File: src/rtl/kolibri_pkg.sv
// Shared definitions for the SD-card SPI master: register map, status bits,
// the shift-engine state encoding and the bus sample record.
package kolibri_pkg;
  localparam logic [1:0] REG_DATA = 2'd0;
  localparam logic [1:0] REG_CTRL = 2'd1;
  localparam logic [1:0] REG_DIV  = 2'd2;

  localparam int CTRL_SS0  = 0;
  localparam int CTRL_SS1  = 1;
  localparam int CTRL_AUTO = 2;
  localparam int STAT_OVR  = 6;
  localparam int STAT_BUSY = 7;

  localparam int DIV_RESET = 59;

  typedef enum logic [1:0] {IDLE, LOW, HIGH} spiState_t;

  typedef struct packed {
    logic       nCs;
    logic       rw;
    logic [1:0] a;
    logic [7:0] din;
  } busSample_t;
endpackage

File: src/rtl/spi_shift_engine.sv
// Mode-0 SPI byte engine: half-period divider, bit counter, combined tx/rx
// shift register. One byte per start; start is ignored unless idle.
module spi_shift_engine
  import kolibri_pkg::*;
#(
  parameter int DIV_W = 8
) (
  input  logic             clk,
  input  logic             rst,
  input  logic             start,
  input  logic [7:0]       txByte,
  input  logic [DIV_W-1:0] div,
  input  logic             miso,
  output logic             busy,
  output logic [7:0]       rxByte,
  output logic             sclk,
  output logic             mosi
);
  spiState_t        state, stateN;
  logic [DIV_W-1:0] cnt, cntN, divLat, divLatN;
  logic [2:0]       bitCnt, bitCntN;
  logic [7:0]       shReg, shRegN, rxN;
  logic             sclkN, mosiN;

  assign busy = (state != IDLE);

  always_ff @(posedge clk or posedge rst) begin
    if (rst) begin
      state  <= IDLE;
      cnt    <= '0;
      divLat <= '0;
      bitCnt <= '0;
      shReg  <= 8'hFF;
      rxByte <= 8'hFF;
      sclk   <= 1'b0;
      mosi   <= 1'b1;
    end else begin
      state  <= stateN;
      cnt    <= cntN;
      divLat <= divLatN;
      bitCnt <= bitCntN;
      shReg  <= shRegN;
      rxByte <= rxN;
      sclk   <= sclkN;
      mosi   <= mosiN;
    end
  end

  // Shift register sends from the MSB and collects MISO into the LSB, so
  // after eight rising edges it holds exactly the received byte.
  always_comb begin
    stateN  = state;
    cntN    = cnt;
    divLatN = divLat;
    bitCntN = bitCnt;
    shRegN  = shReg;
    rxN     = rxByte;
    sclkN   = sclk;
    mosiN   = mosi;
    case (state)
      IDLE: if (start) begin
        stateN  = LOW;
        divLatN = div;
        cntN    = div;
        bitCntN = '0;
        shRegN  = txByte;
        mosiN   = txByte[7];
        sclkN   = 1'b0;
      end
      LOW: if (cnt == '0) begin
        cntN   = divLat;
        stateN = HIGH;
        sclkN  = 1'b1;
        shRegN = {shReg[6:0], miso};
      end else cntN = cnt - 1'b1;
      HIGH: if (cnt == '0) begin
        cntN  = divLat;
        sclkN = 1'b0;
        if (bitCnt == 3'd7) begin
          stateN = IDLE;
          rxN    = shReg;
          mosiN  = 1'b1;
        end else begin
          stateN  = LOW;
          bitCntN = bitCnt + 1'b1;
          mosiN   = shReg[7];
        end
      end else cntN = cnt - 1'b1;
      default: stateN = IDLE;
    endcase
  end
endmodule

File: src/rtl/sd_spi_ctrl.sv
// CPU register window ($FE30-$FE33) for the SD-card SPI master: nE
// synchroniser, register file, chip-select decode and read side-effects.
module sd_spi_ctrl #(
  parameter int DIV_W     = 8,
  parameter int DIV_RESET = kolibri_pkg::DIV_RESET
) (
  input  logic       MHZ48,
  input  logic       RES,
  input  logic       nE,
  input  logic       nCS,
  input  logic       RW,
  input  logic [1:0] A,
  input  logic [7:0] DIN,
  output logic [7:0] DOUT,
  output logic       DOE,
  output logic       nSD0,
  output logic       nSD1,
  output logic       SCLK,
  output logic       MOSI,
  input  logic       MISO
);
  import kolibri_pkg::*;

  logic             s1, s2;
  busSample_t       st1, st2;
  logic             ss0, ss1, autoRd, ovr;
  logic [DIV_W-1:0] divReg;
  logic             busy, commit, wrStart, rdStart, startReq;
  logic [7:0]       txByte, rxByte;

  // Commit on the synchronised rising edge of nE, i.e. the end of the bus
  // phase; st2 then holds the bus as sampled while nE was still low.
  always_ff @(posedge MHZ48 or posedge RES) begin
    if (RES) begin
      s1  <= 1'b1;
      s2  <= 1'b1;
      st1 <= '{nCs: 1'b1, rw: 1'b0, a: 2'b0, din: 8'h00};
      st2 <= '{nCs: 1'b1, rw: 1'b0, a: 2'b0, din: 8'h00};
    end else begin
      s1  <= nE;
      s2  <= s1;
      st1 <= '{nCs: nCS, rw: RW, a: A, din: DIN};
      st2 <= st1;
    end
  end

  always_comb begin
    commit   = s1 & ~s2 & ~st2.nCs;
    wrStart  = commit & ~st2.rw & (st2.a == REG_DATA);
    rdStart  = commit & st2.rw & (st2.a == REG_DATA) & autoRd;
    startReq = wrStart | rdStart;
    txByte   = wrStart ? st2.din : 8'hFF;
  end

  always_ff @(posedge MHZ48 or posedge RES) begin
    if (RES) begin
      ss0    <= 1'b0;
      ss1    <= 1'b0;
      autoRd <= 1'b0;
      ovr    <= 1'b0;
      divReg <= DIV_W'(DIV_RESET);
    end else begin
      if (commit & ~st2.rw & (st2.a == REG_CTRL)) begin
        ss0    <= st2.din[CTRL_SS0];
        ss1    <= st2.din[CTRL_SS1];
        autoRd <= st2.din[CTRL_AUTO];
      end
      if (commit & ~st2.rw & (st2.a == REG_DIV))
        divReg <= DIV_W'(st2.din);
      if (startReq & busy)
        ovr <= 1'b1;
      else if (commit & st2.rw & (st2.a == REG_CTRL))
        ovr <= 1'b0;
    end
  end

  spi_shift_engine #(.DIV_W(DIV_W)) engine (
    .clk    (MHZ48),
    .rst    (RES),
    .start  (startReq & ~busy),
    .txByte (txByte),
    .div    (divReg),
    .miso   (MISO),
    .busy   (busy),
    .rxByte (rxByte),
    .sclk   (SCLK),
    .mosi   (MOSI)
  );

  // SS0 wins so the two cards can never be selected together.
  assign nSD0 = ~ss0;
  assign nSD1 = ~(ss1 & ~ss0);
  assign DOE  = ~nCS & RW & ~nE;

  always_comb begin
    DOUT = 8'h00;
    case (A)
      REG_DATA: DOUT = rxByte;
      REG_CTRL: DOUT = {busy, ovr, 3'b000, autoRd, ss1, ss0};
      REG_DIV:  DOUT = 8'(divReg);
      default:  DOUT = 8'h00;
    endcase
  end
endmodule

File: config.mk
export PLATFORM = ihp-sg13g2
export DESIGN_NAME = sd_spi_ctrl
export DESIGN_NICKNAME = d
export VERILOG_FILES = /design/src/rtl/kolibri_pkg.sv /design/src/rtl/spi_shift_engine.sv /design/src/rtl/sd_spi_ctrl.sv
export SDC_FILE = /design/constraint.sdc
export NUM_CORES = 1
export LEC_CHECK = 0
export ABC_AREA = 1
export BUFFER_PORTS_ARGS = -buffer_cell sg13g2_buf_2
export CAP_MARGIN = 10
export CORE_UTILIZATION = 53
export CTS_CLUSTER_SIZE = 8
export DETAILED_ROUTE_END_ITERATION = 8
export GPL_TIMING_DRIVEN = 1
export PLACE_DENSITY_LB_ADDON = 0.1
export SYNTH_ARGS = -nofsm -noshare
export SYNTH_HDL_FRONTEND = slang
export SYNTH_HIERARCHICAL = 1
export SYNTH_SLANG_ARGS = --single-unit
File: constraint.sdc
create_clock -name MHZ48 -period 1.3 [get_ports MHZ48]
set_clock_uncertainty 0.05 [all_clocks]
set_input_delay 0.065 -clock MHZ48 [delete_from_list [all_inputs] [get_ports MHZ48]]
set_output_delay 0.065 -clock MHZ48 [all_outputs]
set_load 0.05 [all_outputs]
# [After elaboration in Yosys (flattened, before gate mapping)]
# Index checks and enable logic that the tools add are counted.
# W data, S select, Z words.
[word_totals] inputBits=16 out_inout_bits=13 ff_bits=77 wordCells=106
[op_classes] n_reduce_logical=19 bitwise_logic=24 addsub=2 eq_ne=11 muxes=27
[op_table] operator="$mux W8" count=5
[op_table] operator="$pmux W8 S2" count=2
[op_table] operator="$pmux W8 S3" count=1
[op_table] operator="$and A1 B1 Y1" count=15
[op_table] operator="$reduce_and A3 Y1" count=4
[op_table] operator="$reduce_bool A2 Y1" count=5
[op_table] operator="$mux W1" count=9
[op_table] operator="$mux W3" count=3
[op_table] operator="$logic_not A8 Y1" count=1
[op_table] operator="$not A1 Y1" count=8
[op_table] operator="$reduce_and A4 Y1" count=2
[op_table] operator="$sub A8 B1 Y8 const B" count=1
[op_table] operator="$eq A2 B1 Y1 const B" count=3
[op_table] operator="$eq A2 B2 Y1 const B" count=3
[op_table] operator="$logic_not A2 Y1" count=3
[op_table] operator="$mux W2" count=3
[op_table] operator="$ne A2 B1 Y1 const B" count=3
[op_table] operator="$pmux W2 S3" count=1
[op_table] operator="$pmux W3 S2" count=1
[op_table] operator="$reduce_and A2 Y1" count=2
[op_table] operator="$add A3 B1 Y3 const B" count=1
[op_table] operator="$eq A3 B3 Y1 const B" count=1
[op_table] operator="$pmux W1 S3" count=1
[op_table] operator="$reduce_bool A3 Y1" count=1
[op_table] operator="4 further kinds" count=4

# [Logic depth before layout (Yosys ltp)]
# Gate-level depths: netlist of run 1.
[logic_depth] depth_word=10 mapped_depth=11 ltp_nobuf=11

# [Modules after synthesis]
# Netlist of run 1, hierarchy kept.
[by_module_without_submodules] mod="spi_shift_engine" seq_area_each_um2=1910.6 instances=1 cells_per_inst=251 area_per_inst_um2=3646.9
[by_module_without_submodules] mod="sd_spi_ctrl" seq_area_each_um2=1861.6 instances=1 cells_per_inst=136 area_per_inst_um2=2641.8

# [Worst setup path after synthesis of run 1]
# OpenSTA, ideal clock, no wires.
[synth_timing] kind="register to register" startpoint="register engine.cnt[0]" endpoint="register engine.rxByte[0]" setup_time_ns=0.126 slack_ns=0.050 path_stages_with_launch=10 path_buffers=2 arrival_ns=1.074 required_ns=1.124 period_less_slack_ns=1.250 path_cell_list="dfrbpq_1 > nor2_2 > nand4_1 > nor2_2 > nand2_2 > nor2_2 > nand3_1 > buf_4 > buf_8 > o21ai_1"
[synth_between] elab_chain_len=2
[synth_lines] element="start, declared" line="spi_shift_engine.sv:20" source="logic [DIV_W-1:0] cnt, cntN, divLat, divLatN;"
[synth_lines] element="start signal, assigned" line="spi_shift_engine.sv:39" source="cnt <= cntN;"
[synth_lines] element="$logic_not A8 Y1" line="spi_shift_engine.sv:76" source="HIGH: if (cnt == '0) begin"
[synth_lines] element="$reduce_and A3 Y1 (no source line)"
[synth_lines] element="end signal, assigned" line="spi_shift_engine.sv:43" source="rxByte <= rxN;"
[synth_lines] element="end, declared" line="spi_shift_engine.sv:15" source="output logic [7:0] rxByte,"
# No other way between the ends.
# A chain may end at the register's enable or synchronous reset.

# [Final worst setup path of run 1]
[layout_timing] startpoint="register s1" endpoint="register engine.shReg[2]"
[layout_between] elab_chain_len=9 elab_cells_between_ends=14 cone_classes="eq/ne (1); mux (3); bitwise (9); reduce/logical (1)"
[layout_lines] element="start, declared" line="sd_spi_ctrl.sv:24" source="logic s1, s2;"
[layout_lines] element="start signal, assigned" line="sd_spi_ctrl.sv:40" source="s1 <= nE;"
[layout_lines] element="$and A1 B1 Y1 (*) (2 in series)" line="sd_spi_ctrl.sv:48" source="commit = s1 & ~s2 & ~st2.nCs;"
[layout_lines] element="$and A1 B1 Y1 (3 in series)" line="sd_spi_ctrl.sv:50" source="rdStart = commit & st2.rw & (st2.a == REG_DATA) & autoRd;"
[layout_lines] element="$or A1 B1 Y1" line="sd_spi_ctrl.sv:51" source="startReq = wrStart | rdStart;"
[layout_lines] element="$and A1 B1 Y1" line="sd_spi_ctrl.sv:80" source=".start (startReq & ~busy),"
[layout_lines] element="$ne A2 B1 Y1 (no source line)"
[layout_lines] element="$reduce_and A3 Y1 (no source line)"
[layout_lines] element="end signal, assigned" line="spi_shift_engine.sv:42" source="shReg <= shRegN;"
[layout_lines] element="end, declared" line="spi_shift_engine.sv:22" source="logic [7:0] shReg, shRegN, rxN;"
# Every way passes the cells marked *; elsewhere a longest branch is shown, timed or not. The select of a mux whose other input is x is not followed.

==> results of run 1 <==
-- cell families after synthesis --
family,after synthesis,synth area share (%)
muxes,2,0.577
and+or+nand+nor,161,20.8
AOI/OAI and AO/OA,70,10.2
xor gates and xnor gates,4,0.923
DFF,77,60.0
buffers and inverters,73,7.50
-- worst max-delay path: stages (launching register included) --
cell	delay [ns]
dfrbpq_1	0.19
inv_1	0.03
nor2b_2	0.12
nand3_1	0.14
a21oi_2	0.12
inv_2	0.05
nor2_2	0.07
inv_2	0.05
nand2_2	0.07
buf_2	0.10
nand2_1	0.06
o21ai_1	0.05
-- registers in the layout (all words and copies together) (netlist names) --
signal and cells:
autoRd 1, divReg 8, engine/bitCnt 3, engine/cnt 8, engine/divLat 8, engine/mosi 1, engine/rxByte 8, engine/sclk 1
engine/shReg 8, engine/state 2, ovr 1, s1 1, s2 1, ss0 1, ss1 1, st1 12
st2 12
-- what timing repair did --
| item | 4_1_cts | 5_1_grt |
|---|---|---|
| setup buffers | 0 | 5 |
| pin swaps | 0 | 7 |
| setup endpoints to repair | 7 | 40 |
| resized for setup | 3 | 31 |
| hold buffers | 14 | 0 |
| hold endpoints to repair | 14 | 0 |
-- path summary, 6_finish.rpt --
| check | startpoint | end | slack [ns] | cells after the start |
|---|---|---|---|---|
| min | RES | st2[1] | 0.03 | 2 |
| max in group asynchronous | RES | engine/cnt[1] | 0.81 | 3 |
| min in group MHZ48 | st1[11] | st2[11] | 0.14 | 0 |
| max reg2reg | s1 | engine/shReg[2] | 0.06 | 11 |
| max | s1 | engine/shReg[2] | 0.06 | 11 |
| min reg2reg | st1[11] | st2[11] | 0.14 | 0 |
-- final cells by class --
cell class / count / share of cell area [%]
clock buffer: 17 / 5.19
clock inverter: 3 / 0.216
inverter: 64 / 4.78
multi-input combinational: 237 / 27.6
sequential: 77 / 50.0
timing repair buffer: 90 / 12.1
-- routing by layer --
metal | wire (µm) | global-route usage (%) | vias to the layer above | part of all wire, %
Metal1 | - | - | 1481 | -
Metal2 | 5640 | 19.4 | 1222 | 54
Metal3 | 4350 | 11.3 | 55 | 42
Metal4 | 378 | 0.136 | 0 | 3.6
Metal5 | 0 | 0 | - | 0
-- per-stage QoR --
stage | power (mW) | instance area (µm²) | hold WS (ns)
6_report | 6.78 | 7550 | 0.0269
3_3_place_gp | 5.14 | 6760 | 0.106
3_5_place_dp | 5.17 | 6760 | 0.106
2_1_floorplan | 4.81 | 6290 | 0.0472
5_1_grt | 7.11 | 7550 | 0.0267
4_1_cts | 6.76 | 7410 | 0.0106
-- power by group through the flow --
stage                     registers, mW  logic (mW)  clock network (mW)
after detailed placement           4.00        1.17                   0
after floorplan                    3.99       0.825                   0
after CTS                          3.97        1.21                1.58
final                              3.98        1.27                1.54
after global placement             3.99        1.15                   0
after global routing               4.01        1.43                1.66
-- Yosys cell counts --
library cell  count
nor2_1           13
dfrbpq_1         77
nor2b_1          11
nor2b_2           1
nand2_2           7
a21o_1            1
nand2_1          95
buf_4             1
nor2_2            4
inv_2             1
o21ai_1          46
buf_1             5
a21oi_1          21
or2_1             1
mux2_1            2
nand2b_1          5
inv_1            63
nand4_1           1
xor2_1            1
nand3_1          18
nor3_2            2
buf_8             3
and3_1            1
nor3_1            2
xnor2_1           3
a22oi_1           2
==> metrics.md, run 1 <==
| Metric | Value |
|---|---|
| Status | finished, violations left |
| Violated checks | max-fanout violations |
| CP Data Required Time | 1.45 ns |
| Tot GR Track Use | 7.47% |
| Critical Path Sink Type | register |
| Final net count | 503 |
| Leading cell type in the layout, fill and taps excluded | nand2_1 |
| Sequential cell area fraction in the yosys report | 60.0% |
| Top-Level Pins | 29 |
| Max transition margin | 90.1% |
| Unrepaired setup endpoints after global routing | yes |
| Area of the multi-input gates | 2090 µm² |
| Number of global-route vias before repair | 2822 |
| Fraction of the cycle the final worst path needs | 95.5% |
| Comb pwr share | 18.7% |
| RePlAce Congestion | 0.493 |
| Mean routed wirelength per cell | 21.2 µm |
| Count of buffers inserted at the top-level ports | 28 |
| Starting density of the core | 54.8% |
| Worst-margin pin slew | 0.249 ns |
| Number of max-fanout violations in the final report | 1 |
| Pin count of the biggest net entering global routing | 17 |
| #FFs+latches synth | 77 |
| Switching power | 1.53 mW |
| Initial antenna violation count | 0 |
| Placeable Area | 11500 µm² |
| Worst path setup slack after routing | 0.0586 ns |
| Path type of the worst min-delay path | primary input to async pin |
| Vias after detailed routing | 2758 |
| Number of pins with negative max-slew slack in the final report | 0 |
| Switching portion of total power | 22.5% |
| Post-synthesis area per instance | 16.2 µm² |
| Top cells by area, synth | dfrbpq_1 60%, nand2_1 11%, o21ai_1 6.6% |
| Worst supply voltage drop on vdd | 7060 µV |
| Sequential share of power | 58.7% |
| Maximum count of clock buffers along a single path | 2 |
| Inserted tap cell count | 0 |
| Number of fill cells | 582 |
| Cell at the root of the clock tree | buf_4 |
| Maximum level of the CTS H-tree | 4 |
| Max Cap Viol | 0 |
| Post-route ant nets | 0 |
| Total clock buffers created by CTS | 17 |
| Layout overhead on the synthesized area | 20.1% |
| Standard-cell row count | 28 |
| DRC | 0 |
| Share of the core filled with cells | 65.8% |
| Clk network pwr share | 22.7% |
| Pwr per Cell Area | 898 nW/µm² |
| Clock-pin slew reported for the worst setup and hold paths after clock tree synthesis | 0.03 ns |
| Area enclosed by the die boundary | 20700 µm² |
| Sinks on Clock Net | 77 |
| Global-route wire length before repair | 17.1 mm |
| Type of element launching the critical path | register |
| Cell internal pwr | 5.26 mW |
| Worst path arrival time | 1.39 ns |
| Count of unique library cells instantiated by Yosys | 26 |
| Setup Viol. Count Final | 0 |
| Netlist area before placement | 6290 µm² |
| Worst skew pair latency | 0.33 ns |
| Sum Neg Setup Slack | 0 ns |
| Post-layout minimum cycle time | 1.24 ns |
| TritonCTS clock tree | done |
| Top cell type's share of synthesized area | 60.0% |
| DRC marker count from the first detailed-route iteration | 232 |
| Largest area contributor in the synthesized netlist | dfrbpq_1 |
| Non-filler instance count after layout | 488 |
| Net Count, Synth | 403 |
| Worst setup timing slack at the placement stage | -0.0197 ns |
| First-pass iteration count of the detailed router | 5 |
| Max Clk Rate | 0.806 GHz |
| Synth warn | 4 |
| Cell total after placement | 449 |
| Proportion of layout cells with a drive suffix above 1 | 18.9% |
| Chip height | 144 µm |
| Die width | 144 µm |
| Detailed-route wire length | 10.4 mm |
| Avg Vias per Cell | 5.65 |
| Setup Crit Path Kind | register to register |
| Total congestion overflow | 0 |
| Antenna fix cells | 0 |
| Leak Pwr | 291 nW |
| Syn Inst Count | 387 |
| HPWL reported at the end of detailed placement | 7.74 mm |
| Commonest cells after routing, fill and taps aside | 89 x nand2_1, 74 x dfrbpq_1, 62 x inv_1, 46 x o21ai_1, 36 x buf_2 |
| Critical Path Fanout Max | 6 |
| Total area of sequential cells | 3780 µm² |
| Count of endpoints failing hold in the final timing report | 0 |
(Power assumes the default switching activity.)
==> run 2, diff against run 1 <==
--- a/config.mk
+++ b/config.mk
@@ -6,7 +6,7 @@
 export NUM_CORES = 1
 export LEC_CHECK = 0
 export ABC_AREA = 1
-export BUFFER_PORTS_ARGS = -buffer_cell sg13g2_buf_2
+export BUFFER_PORTS_ARGS = -buffer_cell sg13g2_buf_1
 export CAP_MARGIN = 10
 export CORE_UTILIZATION = 53
 export CTS_CLUSTER_SIZE = 8
==> run 2 against run 1 <==
Against the previous run: the run still ends with max-fanout violations unresolved; critical endpoint is now engine/rxByte[1]; sequential power is essentially flat; largest cell class unchanged; non-clock buffer count is the same; first-iteration DRC count decreased by 28%; final area decreased by 0.58%; die area stayed put; critical path depth fell by 3; setup slack got worse by 0.0020 ns; register-to-register slack barely moved; utilization fell by 0.38 points.
==> metrics.md, run 2 (synthesis results as in run 1) <==
| Metric | Value |
|---|---|
| Global-route wire length before repair | 16.9 mm |
| Slowest-stage cell, CP | dfrbpq_2 |
| Total design power | 6.76 mW |
| Logic depth of the worst register-to-register path | 8 |
| Commonest cells after routing, fill and taps aside | 88 x nand2_1, 75 x dfrbpq_1, 62 x inv_1, 61 x buf_1, 46 x o21ai_1 |
| Tot GR Track Use | 7.38% |
| Max Clk Rate | 0.804 GHz |
| Setup Crit Path Kind | register to register |
| Maximum count of clock buffers along a single path | 2 |
| Vias after detailed routing | 2695 |
| Final net count | 503 |
| Status | finished, violations left |
| Maximum level of the CTS H-tree | 4 |
| Registers with the most flip-flops | st1: 12 flops, st2: 12 flops |
| Placeable Area | 11500 µm² |
| Chip height | 144 µm |
| Fraction of the cycle the final worst path needs | 95.6% |
| DRC marker count from the first detailed-route iteration | 166 |
| Proportion of layout cells with a drive suffix above 1 | 12.7% |
| Worst path arrival time | 1.39 ns |
| Total congestion overflow | 0 |
| Type of element launching the critical path | register |
| Critical path launch point | engine/cnt[0] |
| Worst path max stage delay | 0.19 ns |
| Worst setup endpoint | engine/rxByte[1] |
| Top-Level Pins | 29 |
| Worst-margin pin slew | 0.323 ns |
| Worst hold slack | 0.0240 ns |
| Number of global-route vias before repair | 2750 |
| Leak Pwr | 295 nW |
| Sinks on Clock Net | 77 |
| TritonCTS clock tree | done |
| Metal4 wire length | 143 µm |
| First-pass iteration count of the detailed router | 4 |
| Length of routed wiring on Metal2 | 5.81 mm |
| FF-to-FF setup slack | 0.06 ns |
| Total clock buffers created by CTS | 17 |
| Worst reg2reg path endpoint | engine/rxByte[1] |
| Path type of the worst min-delay path | primary input to async pin |
| Worst setup timing slack at the placement stage | 0.0234 ns |
| Critical path's top delay family | simple AND/OR/NAND/NOR gates |
| Violated checks | max-fanout violations |
| Antenna fix cells | 0 |
| Max Cap Viol | 0 |
| Worst skew pair latency | 0.33 ns |
| Pin count of the biggest net entering global routing | 17 |
| Initial antenna violation count | 0 |
| DRC | 0 |
| Count of endpoints failing hold in the final timing report | 0 |
| Post-layout instance area | 7510 µm² |
| Instance count on the critical path | 8 |
| HPWL reported at the end of detailed placement | 7.71 mm |
| Post-layout minimum cycle time | 1.24 ns |
| Die width | 144 µm |
| Layout overhead on the synthesized area | 19.4% |
| Avg Vias per Cell | 5.52 |
| Mean routed wirelength per cell | 21.1 µm |
| Sum Neg Setup Slack | 0 ns |
| Worst supply voltage drop on vdd | 7720 µV |
| Critical Path Sink Type | register |
| Placed cell area | 6720 µm² |
| Worst path setup slack after routing | 0.0566 ns |
| Number of max-fanout violations in the final report | 1 |
| CP Data Required Time | 1.45 ns |
| Area enclosed by the die boundary | 20700 µm² |
| Cells traversed along the worst timing path | nor2_2, nand4_1, nor2_2, nand2_2, nor2_2, nand3_1, buf_2, o21ai_1 |
| Post-route ant nets | 0 |
| Detailed-route wire length | 10.3 mm |
| Inserted tap cell count | 0 |
| Cell at the root of the clock tree | buf_4 |
| Critical Path Fanout Max | 8 |
| RePlAce Congestion | 0.490 |
| Setup Viol. Count Final | 0 |
| Total length of routed Metal3 wires | 4.34 mm |
| Combined buffer and inverter count along the critical path | 1 |
| Leading cell type in the layout, fill and taps excluded | nand2_1 |
| Clock-pin slew reported for the worst setup and hold paths after clock tree synthesis | 0.03 ns |
| Unrepaired setup endpoints after global routing | yes |
| Pwr per Cell Area | 901 nW/µm² |
| Standard-cell row count | 28 |
| Number of pins with negative max-slew slack in the final report | 0 |
| Top cell by count, worst path | nor2_2 |
| Count of buffers inserted at the top-level ports | 28 |
| Reg-to-reg critical path startpoint | engine/cnt[0] |
| Max transition margin | 87.1% |
| Starting density of the core | 54.8% |
| Number of fill cells | 568 |
run 2: worst reg2reg max path: stages (launching register included):
cell	delay [ns]
dfrbpq_2	0.19
nor2_2	0.07
nand4_1	0.17
nor2_2	0.11
nand2_2	0.07
nor2_2	0.08
nand3_1	0.13
buf_2	0.15
o21ai_1	0.09
run 2: per-stage QoR:
step | cells | util, %
after floorplan | 387 | -
after global placement | 449 | 58.5
after detailed placement | 449 | 58.5
after CTS | 483 | 64.1
after global routing | 488 | 65.4
final | 488 | 65.4
run 2: how the worst min path moves through the flow:
stage / startpoint / to
floorplan: DIN[0] / st1[0]
global placement: DIN[6] / st1[6]
detailed placement: DIN[6] / st1[6]
CTS: RES / st1[1]
global route: RES / st1[1]
finish: RES / st1[1]
run 2: repair_timing:
action | CTS | global route
setup buffers | 0 | 5
endpoints found under the setup margin | 2 | 34
pin swaps | 1 | 3
hold endpoints to repair | 14 | 0
hold buffers | 14 | 0
gates resized for setup | 3 | 27
run 2: area by class of cell:
cell class	instances	area (µm²)	area share, %
clock buffers	17	392	5.22
clock inverters	3	16.3	0.218
inverters	64	357	4.76
multi-input cells	237	2080	27.7
flip-flops and latches	77	3780	50.3
repair buffers	90	887	11.8
run 2: power breakdown:
group | internal [mW] | switching, mW | total [mW]
Clock | 0.933 | 0.590 | 1.52
Combinational | 0.487 | 0.775 | 1.26
Sequential | 3.82 | 0.156 | 3.98
Total | 5.24 | 1.52 | 6.76
run 2: routing by layer:
| metal | part of all wire [%] | global-route usage (%) | vias to the layer above |
|---|---|---|---|
| Metal5 | 0 | 0 | - |
| Metal4 | 1.4 | 0.0905 | 0 |
| Metal3 | 42 | 11.4 | 36 |
| Metal2 | 56 | 18.9 | 1183 |
| Metal1 | - | - | 1476 |
==> run 3, diff against run 2 <==
--- a/config.mk
+++ b/config.mk
@@ -8,6 +8,7 @@
 export ABC_AREA = 1
 export BUFFER_PORTS_ARGS = -buffer_cell sg13g2_buf_1
 export CAP_MARGIN = 10
+export CORE_MARGIN = 20
 export CORE_UTILIZATION = 53
 export CTS_CLUSTER_SIZE = 8
 export DETAILED_ROUTE_END_ITERATION = 8
==> run 3 against run 2 <==
Against the previous run: the flow still finishes with violations (max-fanout violations); setup slack improved by 0.0036 ns; sequential cell count unchanged; critical path depth is the same; combinational power rose by 8%; sequential share of layout area shrank 0.58 points; sequential power about the same; first-iteration DRC count is 42% lower; clock-buffer cell count stayed put; routed wire length down 1.5%; global-route usage is 0.77 points lower; fmax rose by 0.29%; largest cell class unchanged; highest routed layer unchanged.
==> metrics.md, run 3 (synthesis results as in run 1) <==
| Metric | Value |
|---|---|
| Status | finished, violations left |
| Violated checks | max-fanout violations |
| Type of element launching the critical path | register |
| Post-layout minimum cycle time | 1.24 ns |
| CP Data Required Time | 1.45 ns |
| Cell internal pwr | 5.33 mW |
| Commonest cells after routing, fill and taps aside | 86 x nand2_1, 74 x dfrbpq_1, 63 x inv_1, 61 x buf_1, 46 x o21ai_1 |
| Post-route ant nets | 0 |
| Worst skew pair latency | 0.33 ns |
| First-pass iteration count of the detailed router | 5 |
| TritonCTS clock tree | done |
| Setup Viol. Count Final | 0 |
| Number of global-route vias before repair | 2678 |
| RePlAce Congestion | 0.510 |
| Number of pins with negative max-slew slack in the final report | 0 |
| Top cell by count, worst path | nor2_2 |
| Number of max-fanout violations in the final report | 1 |
| Max Cap Viol | 0 |
| Critical Path Fanout Max | 8 |
| Critical path's top delay family | simple AND/OR/NAND/NOR gates |
| Starting density of the core | 54.8% |
| Switching portion of total power | 22.2% |
| Worst setup timing slack at the placement stage | 0.0336 ns |
| Mean routed wirelength per cell | 20.7 µm |
| Path type of the worst min-delay path | primary input to async pin |
| Maximum level of the CTS H-tree | 4 |
| Chip height | 149 µm |
| Total area of sequential cells | 3780 µm² |
| Worst supply voltage drop on vdd | 15000 µV |
| Standard-cell row count | 28 |
| Inserted tap cell count | 0 |
| Placed cell area | 6750 µm² |
| Clock-pin slew reported for the worst setup and hold paths after clock tree synthesis | 0.03 ns |
| Sequential share of power | 57.9% |
| Total length of routed Metal3 wires | 4.39 mm |
| Registers with the most flip-flops | st1: 12 flops, st2: 12 flops |
| Avg Vias per Cell | 5.42 |
| Cells traversed along the worst timing path | nor2_2, nand4_1, nor2_2, nand2_2, nor2_2, nand3_1, buf_4, o21ai_1 |
| Cell at the root of the clock tree | buf_4 |
| Length of routed wiring on Metal2 | 5.63 mm |
| Worst path setup slack after routing | 0.0601 ns |
| Initial antenna violation count | 0 |
| Unrepaired setup endpoints after global routing | yes |
| Proportion of layout cells with a drive suffix above 1 | 13.5% |
| Total clock buffers created by CTS | 17 |
| Logic depth of the worst register-to-register path | 8 |
| Comb pwr share | 19.8% |
| Share of the core filled with cells | 66.2% |
| Pin count of the biggest net entering global routing | 17 |
| Detailed-route wire length | 10.1 mm |
| Worst-margin pin slew | 0.311 ns |
| Setup Crit Path Kind | register to register |
| DRC marker count from the first detailed-route iteration | 97 |
| Sinks on Clock Net | 77 |
| Placeable Area | 11500 µm² |
| Metal4 wire length | 123 µm |
| Area enclosed by the die boundary | 22200 µm² |
| Instance count on the critical path | 8 |
| DRC | 0 |
| Maximum count of clock buffers along a single path | 2 |
| Post-layout instance area | 7600 µm² |
| Global-route wire length before repair | 16.3 mm |
| Clk network pwr share | 22.3% |
| Fraction of the cycle the final worst path needs | 95.4% |
| Count of buffers inserted at the top-level ports | 28 |
| Die width | 149 µm |
| Total congestion overflow | 0 |
| Pwr per Cell Area | 903 nW/µm² |
| FF-to-FF setup slack | 0.06 ns |
| Count of endpoints failing hold in the final timing report | 0 |
| Antenna fix cells | 0 |
| Number of fill cells | 550 |
| Reg-to-reg critical path startpoint | engine/cnt[1] |
| Leading cell type in the layout, fill and taps excluded | nand2_1 |
| Critical Path Sink Type | register |
| Switching power | 1.53 mW |
| Max transition margin | 87.6% |
| Critical path launch point | engine/cnt[1] |
| Worst reg2reg path endpoint | engine/rxByte[6] |
| Total design power | 6.86 mW |
| Vias after detailed routing | 2655 |
| Worst setup endpoint | engine/rxByte[6] |
| Worst path max stage delay | 0.18 ns |
| Slowest-stage cell, CP | dfrbpq_2 |
| HPWL reported at the end of detailed placement | 7.57 mm |
| Max Clk Rate | 0.807 GHz |
| Combined buffer and inverter count along the critical path | 1 |
| Layout overhead on the synthesized area | 20.8% |
| Final net count | 505 |
| Worst path arrival time | 1.39 ns |
| Tot GR Track Use | 6.61% |
| Top-Level Pins | 29 |
| Area of the multi-input gates | 2080 µm² |
| Leak Pwr | 294 nW |
==> run 3: what timing repair did <==
| item | in CTS | in global routing |
|---|---|---|
| hold endpoints to repair | 14 | 0 |
| setup endpoints to repair | 1 | 30 |
| pin swaps | 1 | 7 |
| resized for setup | 7 | 28 |
| hold buffers | 14 | 0 |
| setup buffers | 0 | 9 |
==> run 3: per-layer routing <==
layer,up-vias,global-route usage (%),part of all wire [%]
Metal1,1484,-,-
Metal2,1136,17.1,55
Metal3,35,10.2,43
Metal4,0,0,1.2
Metal5,-,0,0
==> run 3: worst min path at each step <==
| stage | startpoint | endpoint | slack [ns] | depth (start not counted) |
|---|---|---|---|---|
| floorplan | DIN[0] | st1[0] | 0.05 | 0 |
| global placement | DIN[3] | st1[3] | 0.1 | 1 |
| detailed placement | DIN[2] | st1[2] | 0.1 | 1 |
| CTS | RES | st2[0] | 0.04 | 2 |
| global route | RES | st2[0] | 0.04 | 2 |
| finish | RES | st2[2] | 0.04 | 2 |
==> run 3: final cells by class <==
type                            count  area share, %
Inverter                           64           4.68
Sequential cell                    77           49.7
Timing Repair Buffer               92           12.8
Clock inverter                      3          0.215
Multi-Input combinational cell    237           27.4
Clock buffer                       17           5.16
==> run 3: metrics by stage <==
stage | instances | hold slack (ns) | TNS [ns]
2_1_floorplan | 387 | 0.0472 | 0
3_3_place_gp | 447 | 0.0993 | 0
3_5_place_dp | 447 | 0.0990 | 0
4_1_cts | 481 | 0.0355 | 0
5_1_grt | 490 | 0.0418 | -0.617
6_report | 490 | 0.0359 | 0
==> run 3: power by group through the flow <==
stage | combinational (mW) | clock [mW] | sequential (mW)
after floorplan | 0.825 | 0 | 3.99
after global placement | 1.18 | 0 | 3.99
after detailed placement | 1.18 | 0 | 4.00
after CTS | 1.24 | 1.56 | 3.97
after global routing | 1.52 | 1.65 | 4.00
final | 1.36 | 1.53 | 3.97
==> run 3: worst register-to-register path, stage by stage, from the launching register on <==
cell and delay [ns]:
dfrbpq_2 0.18, nor2_2 0.07, nand4_1 0.16, nor2_2 0.11
nand2_2 0.08, nor2_2 0.10, nand3_1 0.13, buf_4 0.13
o21ai_1 0.09
